## src/rtl/mem_bus_arbiter.sv

```systemverilog
// Shares the single external memory bus between instruction fetch and the MEM stage.
// Data wins ties until fetch has lost STARVE_LIMIT consecutive grants.
module mem_bus_arbiter #(
    parameter int unsigned STARVE_LIMIT = 4
) (
    input  logic        clk,
    input  logic        rst_n,
    input  logic        if_req,
    input  logic [31:0] if_addr,
    output logic [31:0] if_rdata,
    output logic        if_done,
    input  logic [1:0]  mem_op,
    input  logic [31:0] mem_addr,
    input  logic [31:0] mem_wdata,
    input  logic [3:0]  mem_wrstb,
    output logic [31:0] mem_rdata,
    output logic        mem_done,
    output logic        stall_if,
    output logic        stall_mem,
    output logic        bus_req,
    output logic        bus_we,
    output logic [31:0] bus_addr,
    output logic [31:0] bus_wdata,
    output logic [3:0]  bus_wrstb,
    input  logic        bus_ack,
    input  logic [31:0] bus_rdata
);
    localparam int unsigned CntW = (STARVE_LIMIT > 0) ? $clog2(STARVE_LIMIT + 1) : 1;
    localparam logic [CntW-1:0] CntMax = CntW'(STARVE_LIMIT);
    localparam logic [1:0] OpLoad  = 2'b01;
    localparam logic [1:0] OpStore = 2'b10;

    typedef enum logic [1:0] {StIdle, StFetch, StData, StResp} state_e;

    state_e          state_q, state_d;
    logic [CntW-1:0] starve_cnt_q, starve_cnt_d;
    logic            bus_req_q, bus_req_d;
    logic            bus_we_q, bus_we_d;
    logic [31:0]     bus_addr_q, bus_addr_d;
    logic [31:0]     bus_wdata_q, bus_wdata_d;
    logic [3:0]      bus_wrstb_q, bus_wrstb_d;
    logic [31:0]     if_rdata_q, if_rdata_d;
    logic [31:0]     mem_rdata_q, mem_rdata_d;
    logic            if_done_q, if_done_d;
    logic            mem_done_q, mem_done_d;

    logic store_req, data_req, starve_ok;

    assign store_req = (mem_op == OpStore);
    assign data_req  = (mem_op == OpLoad) || store_req;
    // The counter saturates at the limit, so "below the limit" is just "not at it".
    assign starve_ok = (starve_cnt_q != CntMax);

    always_comb begin
        state_d      = state_q;
        starve_cnt_d = starve_cnt_q;
        bus_req_d    = bus_req_q;
        bus_we_d     = bus_we_q;
        bus_addr_d   = bus_addr_q;
        bus_wdata_d  = bus_wdata_q;
        bus_wrstb_d  = bus_wrstb_q;
        if_rdata_d   = if_rdata_q;
        mem_rdata_d  = mem_rdata_q;
        if_done_d    = 1'b0;
        mem_done_d   = 1'b0;
        unique case (state_q)
            StIdle: begin
                if (data_req && (!if_req || starve_ok)) begin
                    state_d     = StData;
                    bus_req_d   = 1'b1;
                    bus_we_d    = store_req;
                    bus_addr_d  = mem_addr;
                    bus_wdata_d = mem_wdata;
                    bus_wrstb_d = store_req ? mem_wrstb : 4'b0000;
                    if (!if_req) begin
                        starve_cnt_d = '0;
                    end else if (starve_ok) begin
                        starve_cnt_d = starve_cnt_q + 1'b1;
                    end
                end else if (if_req) begin
                    state_d      = StFetch;
                    bus_req_d    = 1'b1;
                    bus_we_d     = 1'b0;
                    bus_addr_d   = if_addr;
                    bus_wdata_d  = '0;
                    bus_wrstb_d  = 4'b0000;
                    starve_cnt_d = '0;
                end
            end
            StFetch: begin
                if (bus_ack) begin
                    state_d    = StResp;
                    bus_req_d  = 1'b0;
                    if_rdata_d = bus_rdata;
                    if_done_d  = 1'b1;
                end
            end
            StData: begin
                if (bus_ack) begin
                    state_d    = StResp;
                    bus_req_d  = 1'b0;
                    mem_done_d = 1'b1;
                    if (!bus_we_q) begin
                        mem_rdata_d = bus_rdata;
                    end
                end
            end
            StResp: state_d = StIdle;
            default: state_d = StIdle;
        endcase
    end

    always_ff @(posedge clk or negedge rst_n) begin
        if (!rst_n) begin
            state_q      <= StIdle;
            starve_cnt_q <= '0;
            bus_req_q    <= 1'b0;
            bus_we_q     <= 1'b0;
            bus_addr_q   <= '0;
            bus_wdata_q  <= '0;
            bus_wrstb_q  <= 4'b0000;
            if_rdata_q   <= '0;
            mem_rdata_q  <= '0;
            if_done_q    <= 1'b0;
            mem_done_q   <= 1'b0;
        end else begin
            state_q      <= state_d;
            starve_cnt_q <= starve_cnt_d;
            bus_req_q    <= bus_req_d;
            bus_we_q     <= bus_we_d;
            bus_addr_q   <= bus_addr_d;
            bus_wdata_q  <= bus_wdata_d;
            bus_wrstb_q  <= bus_wrstb_d;
            if_rdata_q   <= if_rdata_d;
            mem_rdata_q  <= mem_rdata_d;
            if_done_q    <= if_done_d;
            mem_done_q   <= mem_done_d;
        end
    end

    assign bus_req   = bus_req_q;
    assign bus_we    = bus_we_q;
    assign bus_addr  = bus_addr_q;
    assign bus_wdata = bus_wdata_q;
    assign bus_wrstb = bus_wrstb_q;
    assign if_rdata  = if_rdata_q;
    assign mem_rdata = mem_rdata_q;
    assign if_done   = if_done_q;
    assign mem_done  = mem_done_q;
    assign stall_if  = if_req & ~if_done_q;
    assign stall_mem = data_req & ~mem_done_q;

endmodule

```

## config.mk

```make
export PLATFORM = asap7
export DESIGN_NAME = mem_bus_arbiter
export DESIGN_NICKNAME = d
export VERILOG_FILES = /design/src/rtl/mem_bus_arbiter.sv
export SDC_FILE = /design/constraint.sdc
export NUM_CORES = 1
export LEC_CHECK = 0
export BUFFER_PORTS_ARGS = -buffer_cell BUFx4_ASAP7_75t_R
export CORE_MARGIN = 3
export CORE_UTILIZATION = 35
export CORNER = BC
export CTS_CLUSTER_SIZE = 28
export DETAILED_ROUTE_END_ITERATION = 8
export GPL_ROUTABILITY_DRIVEN = 0
export GPL_TIMING_DRIVEN = 0
export SYNTH_ARGS = -nofsm -noshare
export SYNTH_HDL_FRONTEND = slang
export SYNTH_SLANG_ARGS = --single-unit
```

## constraint.sdc

```tcl
# times in ps, capacitances in fF
create_clock -name clk -period 270 [get_ports clk]
set_clock_uncertainty 20 [all_clocks]
set_input_delay 13.5 -clock clk [delete_from_list [all_inputs] [get_ports clk]]
set_output_delay 13.5 -clock clk [all_outputs]
set_load 3 [all_outputs]
```

Yosys cells after proc, flatten, opt, wreduce, memory -nomap -nowiden
Index checks and enable logic that the tools add are counted.
{ "word_totals": {"ff_bits": 141, "input_bits": 138, "output_inout_bits": 138} }
{ "op_classes": {"addsub": 1, "n_eq_ne": 9, "n_mux": 24, "bitwise": 5, "n_reduce_logical": 14} }
{ "ops": {"columns": ["operator", "count"], "rows": [
  ["$mux W32", 4],
  ["$mux W3", 4],
  ["$mux W4", 3],
  ["$ne A3 B3 Y1 const B", 3],
  ["$reduce_and A3 Y1", 3],
  ["$mux W1", 8],
  ["$eq A2 B2 Y1 const B", 3],
  ["$mux W2", 3],
  ["$pmux W2 S3", 1],
  ["$reduce_and A2 Y1", 3],
  ["$eq A2 B1 Y1 const B", 2],
  ["$reduce_bool A2 Y1", 2],
  ["$add A3 B1 Y3 const B", 1],
  ["$not A1 Y1", 3],
  ["$and A1 B1 Y1", 2],
  ["$logic_not A2 Y1", 1],
  ["$logic_or A1 B1 Y1", 2],
  ["$ne A2 B1 Y1 const B", 1],
  ["$pmux W1 S2", 1],
  ["$reduce_or A2 Y1", 1],
  ["$logic_and A1 B1 Y1", 1],
  ["$logic_not A1 Y1", 1]
]} }

Depth between registers and ports, before layout
Gate-level depths: netlist (run 1).
{ "depth": {"word_depth": 5, "ltp_mapped": 7} }

Least setup slack after synthesis (run 1)
OpenSTA, ideal clock, no wires.
{ "synth_timing": {"kind": "reg2reg", "start": "register state_q[1]", "end": "register bus_addr_q[10], in the netlist bus_addr[10]", "setup_ps": 14.8, "t_arrival_ps": 162.3, "path_slack_ps": 73.0, "path_stages_with_launch": 6, "synth_period_minus_slack_ps": 197.0, "path_cell_list": "DFFASRHQNx1 AND2x2 OAI21x1 BUFx3 BUFx2 OA31x2"} }
{ "synth_between": {"elab_chain_len": 2} }
{ "synth_rtl": {"columns": ["item", "line_no", "source"], "rows": [
  ["start: declaration", "35", "state_e state_q, state_d;"],
  ["start signal: assignment", "115", "state_q <= StIdle;"],
  ["start signal: assignment", "127", "state_q <= state_d;"],
  ["$logic_not A2 Y1", "66", "unique case (state_q)"],
  ["$reduce_and A2 Y1 (no line)", null, null],
  ["end signal: assignment", "131", "bus_addr_q <= bus_addr_d;"],
  ["end: declaration", "39", "logic [31:0] bus_addr_q, bus_addr_d;"]
]} }
No other way between the ends.
A chain may end at the register's enable or synchronous reset.

Worst setup path in the final report (run 1)
{ "layout_timing": {"start": "register starve_cnt_q[0]", "end": "register bus_addr_q[7], in the netlist bus_addr[7]"} }
{ "layout_between": {"elab_chain_len": 5, "elab_cells_between_ends": 6, "classes_between": "eq/ne: 1; mux: 1; reduce/logical: 4"} }
{ "layout_rtl": {"columns": ["item", "line_no", "source"], "rows": [
  ["start: declaration", "36", "logic [CntW-1:0] starve_cnt_q, starve_cnt_d;"],
  ["start signal: assignment", "128", "starve_cnt_q <= starve_cnt_d;"],
  ["$ne A3 B3 Y1 (*)", "52", "assign starve_ok = (starve_cnt_q != CntMax);"],
  ["$logic_or A1 B1 Y1 (*)", "68", "if (data_req && (!if_req || starve_ok)) begin"],
  ["$logic_and A1 B1 Y1 (*)", "68", null],
  ["$reduce_bool A2 Y1 (no line)", null, null],
  ["$reduce_and A2 Y1 (no line)", null, null]
]} }
Every way passes the cells marked *; elsewhere a longest branch is shown, timed or not.

==> flow_summary.yaml, run 1 <==
detailed_routing:
  vias: 10170
  routedWlPerCell_um: 2.028
  via_per_inst: 5.584
  postRouteWirelength_mm: 3.693
  drtIter0Drc: 161
  route.m4.wl_um: 592
  m2Wirelength_mm: 1.181
  ant_nets: 0
  m3_length_mm: 1.641
  drcViolationCount: 0
  first_pass_iters: 4
sta:
  slew_headroom_pct: 65.46
  setup_violations: 0
  layout_setup_ws_ps: 26.63
  period_minus_slack_ps: 243.4
  holdWs_ps: -23.08
  fin_crit_sh_pct: 90.14
  maxSlewViolCount: 0
  setup_tns_ps: 0
  worstMarginPinSlew_ps: 110.5
  hold_viol_final: 8
  rsz0062_at_grt: "no"
  fmax_mhz: 4109
power_and_ir_drop:
  p_int_mw: 3.599
  p_total_mw: 5.583
  irDropWorstVdd_mv: 8.589
  p_sw_share_pct: 35.53
  seqPwrFrac_pct: 28.9
  p_comb_share_pct: 56.4
  powerDensity_nw_per_um2: 30020
  switchingPower_mw: 1.984
  clkPwrFrac_pct: 14.6
  power.leakage_nw: 100.2
yosys:
  syn_inst: 689
  synthSimpleGateAreaFrac_pct: 20.11
  synthAdderAreaFrac_pct: 0
  synth_comb_area_leader: "simple AND/OR/NAND/NOR gates"
  synth_flop_cell: "DFFASRHQNx1"
  synth_area_per_cell_um2: 0.1471
  ys_seq_area_share_pct: 52.73
  yosysWarnings: 1
  synth-compound-area-share_pct: 17.16
  netlist_area_um2: 101.4
  synth_seq_cells: 141
  async_flop_share_pct: 100.0
  ys_types: 27
  synthXorXnorAreaFrac_pct: 0.3308
job:
  cap_violations: 0
clock_network:
  clk_latency_ps: 62
  cts.sinks: 141
  ctsHoldBuffers: 254
  cts_htree_levels: 4
  cts_setup_buffers: 0
  cts_made_buffers: 17
  cts_resized: 0
  clock_path_buffers: 2
  cts_tree: "done"
  clockRootBuffer: "BUFx4"
  clk_pin_slew_worst_paths_ps: 13
setup_path:
  ff2ff_setup_slack_ps: 27
  path_max_fanout: 10
  startpoint_type: "register"
  cp.required_ps: 299
  worstReg2RegEnd: "bus_addr[7]$_DFFE_PN0P_"
  reg2reg_depth: 8
  reg2reg_from: "starve_cnt_q[0]$_DFFE_PN0P_"
  critPathKind: "register to register"
  critPathCaptureType: "register"
  worstPathArrival_ps: 272
place:
  pre_cts_ws_ps: 53.77
  port_buffers: 274
  dpl.hpwl_mm: 2.494
  dpl.cell_count: 1227
global_route:
  grt_max_degree: 142
  overflow: 0
  track_usage_pct: 7.555
  grt_pass1_vias: 8517
  grt_pass1_wl_mm: 4.943
floorplan:
  die_w_um: 23.02
  num_rows: 62
  start_util_pct: 35.71
  fp.dieH_um: 23.02
  core_um2: 283.8
  die_area_um2: 529.8
  io_pins: 276
final_layout:
  finalNonFillerCells: 1821
  seq_area_um2: 53.45
  multi_input_area_um2: 38.11
  diodes: 0
  utilization_pct: 65.51
  area_delta_synth_final_pct: 83.46
  final_common_cell: "BUFx2"
  layout_common_cells: "591 x BUFx2, 275 x BUFx4, 143 x INVx1, 141 x DFFASRHQNx1, 141 x TIEHIx1"
  drive_above_1_share_pct: 60.64
  fin_nets: 1822
  num-fill-cells: 1424
run_status:
  violations: "negative hold slack"
  outcome: "complete, but fails checks"
min_path:
  hold_path.class: "input pin to register"
  whs_path_depth: 4
  worstHoldEndpoint: "bus_addr[28]$_DFFE_PN0P_"
  min_from: "if_addr[28]"
## critical path, stage by stage (launching register included)
cell and delay (ps):
DFFASRHQNx1 53, INVx1 24, OA31x2 31, BUFx6f 19, BUFx12f 18, AND2x4 15, BUFx2 13, OA31x2 18
BUFx2 13
## power groups by stage
| stage | clock network, mW | logic [mW] | registers (mW) |
|---|---|---|---|
| 6_report | 0.815 | 3.15 | 1.62 |
| 3_5_place_dp | 0 | 2.59 | 1.63 |
| 3_3_place_gp | 0 | 2.59 | 1.63 |
| 5_1_grt | 0.848 | 3.30 | 1.64 |
| 2_1_floorplan | 0 | 1.61 | 1.60 |
| 4_1_cts | 0.823 | 2.84 | 1.62 |
## kinds of logic (layout without fill, tap and decap cells)
family / count (synthesis) / after routing
simple gates: 218 / 218
compound gates: 144 / 144
buf+inv: 183 / 1051
flops: 141 / 141
xor+xnor: 2 / 2
other cells: 1 / 141
## cell usage after synthesis, drive strengths merged, types with 6 or more instances
cell type / number / area share (%)
AND2: 71 / 7.3
OA31: 33 / 7.1
AND4: 6 / 0.60
NAND2: 35 / 3.0
DFFASRHQN: 141 / 53
AND3: 36 / 3.1
NOR2: 64 / 5.5
INV: 143 / 6.2
BUF: 40 / 3.5
AO21: 105 / 9.2
## stage by stage
stage | hold slack, ps | instance area, um^2
2_1_floorplan | -23.40 | 107.5
3_3_place_gp | 14.61 | 139.1
3_5_place_dp | 14.81 | 139.1
4_1_cts | -44.07 | 163.0
5_1_grt | -25.90 | 186.0
6_report | -23.08 | 186.0
## per-layer routing
layer	GRT usage (%)	vias up	share of wire [%]
M1	-	3978	-
M2	13.73	5330	32
M3	13.00	703	44
M4	6.334	157	16
M5	4.758	0	7.5
M6	0	0	0
M7	0	-	0
## state kept, by name, summed over array words and instances (netlist names)
name,flops
mem_rdata,32
starve_cnt_q,3
bus_addr,32
bus_wdata,32
if_done,1
mem_done,1
bus_we,1
state_q,2
bus_wrstb,4
bus_req,1
if_rdata,32
## layout make-up
class	count	share of cell area, %
Timing Repair Buffer	836	37.34
Sequential cell	141	28.74
Multi-Input combinational cell	364	20.50
Inverter	143	3.364
Tie cell	141	3.317
Clock buffer	22	2.321
Tap cell	124	1.944
Buffer	40	1.882
Clock inverter	10	0.5959
## how the worst max path moves through the flow
stage | start | end | slack [ps]
6_report | starve_cnt_q[0]$_DFFE_PN0P_ | bus_addr[7]$_DFFE_PN0P_ | 27
3_5_place_dp | state_q[1]$_DFFE_PN0P_ | bus_addr[19]$_DFFE_PN0P_ | 54
2_1_floorplan | state_q[1]$_DFFE_PN0P_ | bus_addr[10]$_DFFE_PN0P_ | 73
4_1_cts | starve_cnt_q[0]$_DFFE_PN0P_ | bus_wdata[7]$_DFFE_PN0P_ | 36
3_3_place_gp | state_q[1]$_DFFE_PN0P_ | bus_addr[19]$_DFFE_PN0P_ | 54
5_1_grt | starve_cnt_q[0]$_DFFE_PN0P_ | bus_addr[7]$_DFFE_PN0P_ | 22
Power figures use the tool's default switching activity.
==> run 2, diff against run 1 <==
--- a/config.mk
+++ b/config.mk
@@ -5,6 +5,7 @@
 export SDC_FILE = /design/constraint.sdc
 export NUM_CORES = 1
 export LEC_CHECK = 0
+export ABC_AREA = 1
 export BUFFER_PORTS_ARGS = -buffer_cell BUFx4_ASAP7_75t_R
 export CORE_MARGIN = 3
 export CORE_UTILIZATION = 35
==> run 2 against run 1 <==
The flow still finishes with violations (negative hold slack). Flip-flop and latch count unchanged. Register-to-register slack worse by 16 ps. Via count up 6.5%. Synthesized cell count up 16%. Worst setup slack worse by 16 ps. Sequential power down 9%. Global-route usage up 0.091 points. Area after synthesis up 5.3%. Power down 3.4%. Combinational power down 1%. Fmax down 6.0%.
==> flow_summary.yaml, run 2 <==
floorplan:
  num_rows: 63
  start_util_pct: 36.09
  core_um2: 295.8
  io_pins: 276
  die_w_um: 23.46
  die_area_um2: 550.5
  fp.dieH_um: 23.46
sta:
  worstMarginPinSlew_ps: 107.7
  fin_crit_sh_pct: 95.88
  setup_violations: 0
  holdWs_ps: -38.83
  fmax_mhz: 3863
  rsz0062_at_grt: "no"
  slew_headroom_pct: 66.36
  maxSlewViolCount: 0
  setup_tns_ps: 0
  hold_viol_final: 56
  period_minus_slack_ps: 258.9
yosys:
  synth_flop_cell: "DFFASRHQNx1"
  synth_commonest_cells: "181 x INVx1, 177 x NAND2x1, 141 x DFFASRHQNx1"
  async_flop_share_pct: 100.0
  ys_types: 18
  synthMostInstantiatedCell: "INVx1"
  ys_seq_area_share_pct: 50.08
  synth_area_per_cell_um2: 0.1336
  yosysWarnings: 1
  netlist_area_um2: 106.7
  synth_top_area_share_pct: 50.08
  synth.top_cells.by_area: "DFFASRHQNx1 50%, NAND2x1 15%, OAI21x1 12%"
  synth_area_leader_cell: "DFFASRHQNx1"
  syn_inst: 799
  synth_seq_cells: 141
final_layout:
  final_common_cell: "BUFx2"
  drive_above_1_share_pct: 53.82
  area_delta_synth_final_pct: 83.16
  diodes: 0
  fin_nets: 1983
  layout_common_cells: "637 x BUFx2, 276 x BUFx4, 181 x INVx1, 177 x NAND2x1"
clock_network:
  clk_pin_slew_worst_paths_ps: 12
  cts.sinks: 141
  clock_path_buffers: 2
  cts_htree_levels: 4
  cts_made_buffers: 17
  cts_tree: "done"
  clockRootBuffer: "BUFx4"
  clk_latency_ps: 63
detailed_routing:
  vias: 10830
  m2Wirelength_mm: 1.360
  m3_length_mm: 1.701
  via_per_inst: 5.460
  drcViolationCount: 0
  first_pass_iters: 4
  routedWlPerCell_um: 1.946
  route.m4.wl_um: 539
  postRouteWirelength_mm: 3.861
  drtIter0Drc: 153
  ant_nets: 0
run_status:
  outcome: "complete, but fails checks"
  violations: "negative hold slack"
power_and_ir_drop:
  seqPwrFrac_pct: 27.5
  p_total_mw: 5.395
  switchingPower_mw: 2.097
  clkPwrFrac_pct: 14.8
  p_sw_share_pct: 38.88
  powerDensity_nw_per_um2: 27590
  irDropWorstVdd_mv: 9.696
  power.leakage_nw: 104.6
  p_int_mw: 3.297
  p_comb_share_pct: 57.7
global_route:
  grt_pass1_wl_mm: 5.234
  track_usage_pct: 7.646
  grt_pass1_vias: 8980
  grt_max_degree: 142
  overflow: 0
setup_path:
  crit_chain: "NAND2x1 > NOR2x1 > NOR2x2 > BUFx2 > NAND2x1 > BUFx2 > OAI21x1 > BUFx2"
  crit_path_frequent_cell: "BUFx2"
  critPathCaptureType: "register"
  slowest_delay_ps: 53
  path_depth: 8
  reg2reg_depth: 8
  critPathKind: "register to register"
  worstPathArrival_ps: 287
  cp.required_ps: 298
  startpoint_type: "register"
  crit_slowest_cell: "DFFASRHQNx1"
  crit_buf_inv: 3
  cpLargestDelayFamily: "simple AND/OR/NAND/NOR gates"
  path_max_fanout: 10
place:
  port_buffers: 275
  dpl.hpwl_mm: 2.615
min_path:
  whs_path_depth: 5
  hold_path.class: "input pin to register"
job:
  cap_violations: 0
run 2: changes by cell type after synthesis, moves of 30 or more:
cell     change
AND2x2      -49
AND3x1      -35
AO21x1      -61
INVx1       +38
NAND2x1    +142
OA21x2      +30
OA31x2      -33
OAI21x1    +107
run 2: cells by family (layout without fill, tap and decap cells):
family                 Yosys count  in the layout  synth area share (%)
buffers and inverters          222           1141                 10.49
other                            1            141               0.04098
flip-flops                     141            141                 50.08
AND/OR/NAND/NOR                254            254                 20.82
AO/OA/AOI/OAI                  177            177                 17.98
XOR/XNOR                         4              4                0.6010
run 2: power groups by stage:
stage / combinational, mW / sequential (mW) / clock (mW)
floorplan: 1.67 / 1.47 / 0
global placement: 2.58 / 1.50 / 0
detailed placement: 2.59 / 1.50 / 0
CTS: 2.79 / 1.48 / 0.813
global route: 3.27 / 1.50 / 0.835
finish: 3.11 / 1.48 / 0.800
run 2: worst reg2reg max path: cells and delay by family (launching register included):
| family | cells | stage delay, ps |
|---|---|---|
| and+or+nand+nor | 4 | 94 |
| buffers and inverters | 3 | 69 |
| DFF | 1 | 53 |
| AOI/OAI and AO/OA | 1 | 8 |
run 2: routing by layer:
metal  track usage (%)  up-vias  part of all wire (%)
M1                   -     4314                     -
M2               15.31     5732                    35
M3               12.93      624                    44
M4               6.012      159                    14
M5               3.916        4                   6.7
M6                   0        0                     0
M7                   0        -                     0
run 2: area by class of cell:
cell class              count  area (um^2)
repair buffers            887        73.21
clock inverters            13        1.866
fillers                  1564        100.3
inverters                 182        7.975
plain buffers              40        3.222
clock buffers              19        3.835
tie cells                 141        6.167
well taps                 126        3.674
multi-input cells         435        42.11
flip-flops and latches    141        53.45
run 2: repair_timing:
| item | 4_1_cts | 5_1_grt |
|---|---|---|
| gates resized for setup | 0 | 1 |
| hold endpoints to repair | 225 | 229 |
| endpoints found under the setup margin | 0 | 2 |
| setup buffers | 0 | 2 |
| hold buffers | 275 | 333 |
run 2: worst paths after layout:
kind | start | end | slack [ps]
worst max register to register | starve_cnt_q[0]$_DFFE_PN0P_ | bus_wdata[2]$_DFFE_PN0P_ | 11
min in group asynchronous | rst_n | bus_wdata[15]$_DFFE_PN0P_ | 4
max in group asynchronous | rst_n | bus_addr[0]$_DFFE_PN0P_ | 130
worst min-delay path | if_addr[23] | bus_addr[23]$_DFFE_PN0P_ | -39
worst max-delay path | starve_cnt_q[0]$_DFFE_PN0P_ | bus_wdata[2]$_DFFE_PN0P_ | 11
worst min register to register | bus_we$_DFFE_PN0P_ | bus_we$_DFFE_PN0P_ | 24
run 2: stage by stage:
stage	cell area, um^2	cells	setup slack [ps]	utilization [%]	hold slack, ps
floorplan	112.9	939	45.78	-	-23.40
global placement	144.6	1340	19.17	48.89	12.21
detailed placement	144.6	1340	19.35	48.89	12.57
CTS	170.4	1647	2.170	57.60	-52.18
global route	195.5	1984	1.044	66.10	-41.28
finish	195.5	1984	11.12	66.10	-38.83
==> run 3, diff against run 2 <==
--- a/config.mk
+++ b/config.mk
@@ -7,6 +7,8 @@
 export LEC_CHECK = 0
 export ABC_AREA = 1
 export BUFFER_PORTS_ARGS = -buffer_cell BUFx4_ASAP7_75t_R
+export CELL_PAD_IN_SITES_DETAIL_PLACEMENT = 1
+export CELL_PAD_IN_SITES_GLOBAL_PLACEMENT = 1
 export CORE_MARGIN = 3
 export CORE_UTILIZATION = 35
 export CORNER = BC
@@ -14,6 +16,8 @@
 export DETAILED_ROUTE_END_ITERATION = 8
 export GPL_ROUTABILITY_DRIVEN = 0
 export GPL_TIMING_DRIVEN = 0
+export HOLD_SLACK_MARGIN = 5.0
+export PLACE_DENSITY_LB_ADDON = 0.1
 export SYNTH_ARGS = -nofsm -noshare
 export SYNTH_HDL_FRONTEND = slang
 export SYNTH_SLANG_ARGS = --single-unit
==> run 3 against run 2 <==
The run still ends with negative hold slack unresolved. Flip-flop and latch count unchanged. Cell count decreased by 0.10%. Worst setup slack got worse by 1.5 ps. Sequential share of layout area about the same. Wire length increased by 25%. First-iteration DRC count increased by 10%. Power increased by 1.2%. Global-route usage increased by 0.75 points. Register-to-register slack about the same. Sequential power about the same. Combinational power increased by 2%. Critical path depth unchanged.
==> flow_summary.yaml, run 3 (synthesized netlist as in run 2, its figures left out) <==
setup_path:
  worstPathArrival_ps: 290
  worstReg2RegEnd: "bus_wdata[26]$_DFFE_PN0P_"
  crit_chain: "NAND2x1 > NOR2x1 > NOR2x2 > BUFx2 > NAND2x1 > BUFx2 > OAI21x1 > BUFx2"
  reg2reg_depth: 8
  startpoint_type: "register"
  cpLargestDelayFamily: "simple AND/OR/NAND/NOR gates"
  critPathKind: "register to register"
  ff2ff_setup_slack_ps: 10
  path_max_fanout: 10
  reg2reg_from: "starve_cnt_q[0]$_DFFE_PN0P_"
  cp.required_ps: 299
  crit_path_frequent_cell: "BUFx2"
  slowest_delay_ps: 53
  critPathCaptureType: "register"
  crit_slowest_cell: "DFFASRHQNx1"
  crit_buf_inv: 3
sta:
  fin_crit_sh_pct: 96.42
  period_minus_slack_ps: 260.3
  maxSlewViolCount: 0
  slew_headroom_pct: 68.16
  setup_tns_ps: 0
  fmax_mhz: 3841
  layout_setup_ws_ps: 9.661
  setup_violations: 0
  rsz0062_at_grt: "no"
  holdWs_ps: -37.66
  hold_viol_final: 23
  worstMarginPinSlew_ps: 101.9
floorplan:
  fp.dieH_um: 23.46
  io_pins: 276
  die_area_um2: 550.5
  num_rows: 63
  die_w_um: 23.46
  start_util_pct: 36.09
  core_um2: 295.8
power_and_ir_drop:
  powerDensity_nw_per_um2: 27940
  irDropWorstVdd_mv: 9.397
  power.leakage_nw: 104.2
clock_network:
  clk_pin_slew_worst_paths_ps: 13
  clock_path_buffers: 2
  cts.sinks: 141
  clk_latency_ps: 61
  clockRootBuffer: "BUFx4"
  cts_htree_levels: 4
  cts_made_buffers: 17
  cts_tree: "done"
detailed_routing:
  drcViolationCount: 0
  vias: 11540
  postRouteWirelength_mm: 4.829
  drtIter0Drc: 169
  via_per_inst: 5.820
  ant_nets: 0
  routedWlPerCell_um: 2.436
  first_pass_iters: 4
place:
  pre_cts_ws_ps: 22.08
  port_buffers: 275
  dpl.hpwl_mm: 2.663
final_layout:
  fin_nets: 1982
  layout_common_cells: "638 x BUFx2, 276 x BUFx4, 181 x INVx1, 177 x NAND2x1"
  drive_above_1_share_pct: 53.77
  area_delta_synth_final_pct: 83.10
  diodes: 0
  final_common_cell: "BUFx2"
global_route:
  grt_pass1_vias: 9514
  grt_pass1_wl_mm: 5.730
  track_usage_pct: 8.394
  overflow: 0
  grt_max_degree: 142
min_path:
  min_from: "if_addr[20]"
  worstHoldEndpoint: "bus_addr[20]$_DFFE_PN0P_"
  hold_path.class: "input pin to register"
  whs_path_depth: 5
run_status:
  outcome: "complete, but fails checks"
  violations: "negative hold slack"
job:
  cap_violations: 0
-- run 3: worst max-delay path by stage --
stage                                 from                   endpoint  slack [ps]  cells after the start
2_1_floorplan       state_q[1]$_DFFE_PN0P_   bus_wdata[0]$_DFFE_PN0P_          46                      8
3_3_place_gp        state_q[1]$_DFFE_PN0P_   bus_wdata[4]$_DFFE_PN0P_          22                      8
3_5_place_dp        state_q[1]$_DFFE_PN0P_   bus_addr[25]$_DFFE_PN0P_          22                      9
4_1_cts             state_q[1]$_DFFE_PN0P_  bus_wdata[15]$_DFFE_PN0P_           7                      9
5_1_grt        starve_cnt_q[0]$_DFFE_PN0P_  bus_wdata[26]$_DFFE_PN0P_           3                      8
6_report       starve_cnt_q[0]$_DFFE_PN0P_  bus_wdata[26]$_DFFE_PN0P_          10                      8
-- run 3: per-stage QoR --
stage                     instance area, um^2  hold WS, ps  std cells  util [%]  total power, mW
final                                   195.4       -37.66       1982     66.08            5.460
after global routing                    195.4       -40.53       1982     66.08            5.647
after CTS                               170.5       -51.47       1648     57.66            5.108
after detailed placement                144.6        12.76       1340     48.89            4.099
after global placement                  144.6        12.58       1340     48.89            4.081
after floorplan                         112.9       -23.40        939         -            3.143
-- run 3: metal layers --
layer	global-route usage, %	up-vias	routed length [um]
M7	0	-	0
M6	0	0	0
M5	4.373	0	283
M4	5.262	194	608
M3	15.32	813	2384
M2	16.61	6217	1552
M1	-	4311	-
-- run 3: where the power goes --
part | total (mW) | internal, mW | leakage (nW) | switching [mW]
sequential | 1.50 | 1.28 | 16.2 | 0.217
clock | 0.786 | 0.413 | 4.44 | 0.373
combinational | 3.17 | 1.57 | 83.5 | 1.61
total | 5.46 | 3.26 | 104 | 2.20
-- run 3: area by class of cell --
class	count	area (um^2)
buffer	40	3.222
clock buffer	19	3.674
clock inverter	12	2.056
fill	2503	100.3
inverter	182	7.975
multi-input combinational	435	42.11
sequential	141	53.45
tap	126	3.674
tie	141	6.167
timing repair buffer	886	73.12
-- run 3: timing repair --
item	4_1_cts	5_1_grt
setup buffers	0	1
hold buffers	277	331
setup endpoints to repair	0	13
gates resized for setup	0	1
endpoints found under the hold margin	250	233
-- run 3: worst reg2reg max path: stages, from the launching register on --
cell and delay, ps:
DFFASRHQNx1 53, NAND2x1 23, NOR2x1 32, NOR2x2 27
BUFx2 38, NAND2x1 13, BUFx2 17, OAI21x1 9
BUFx2 15
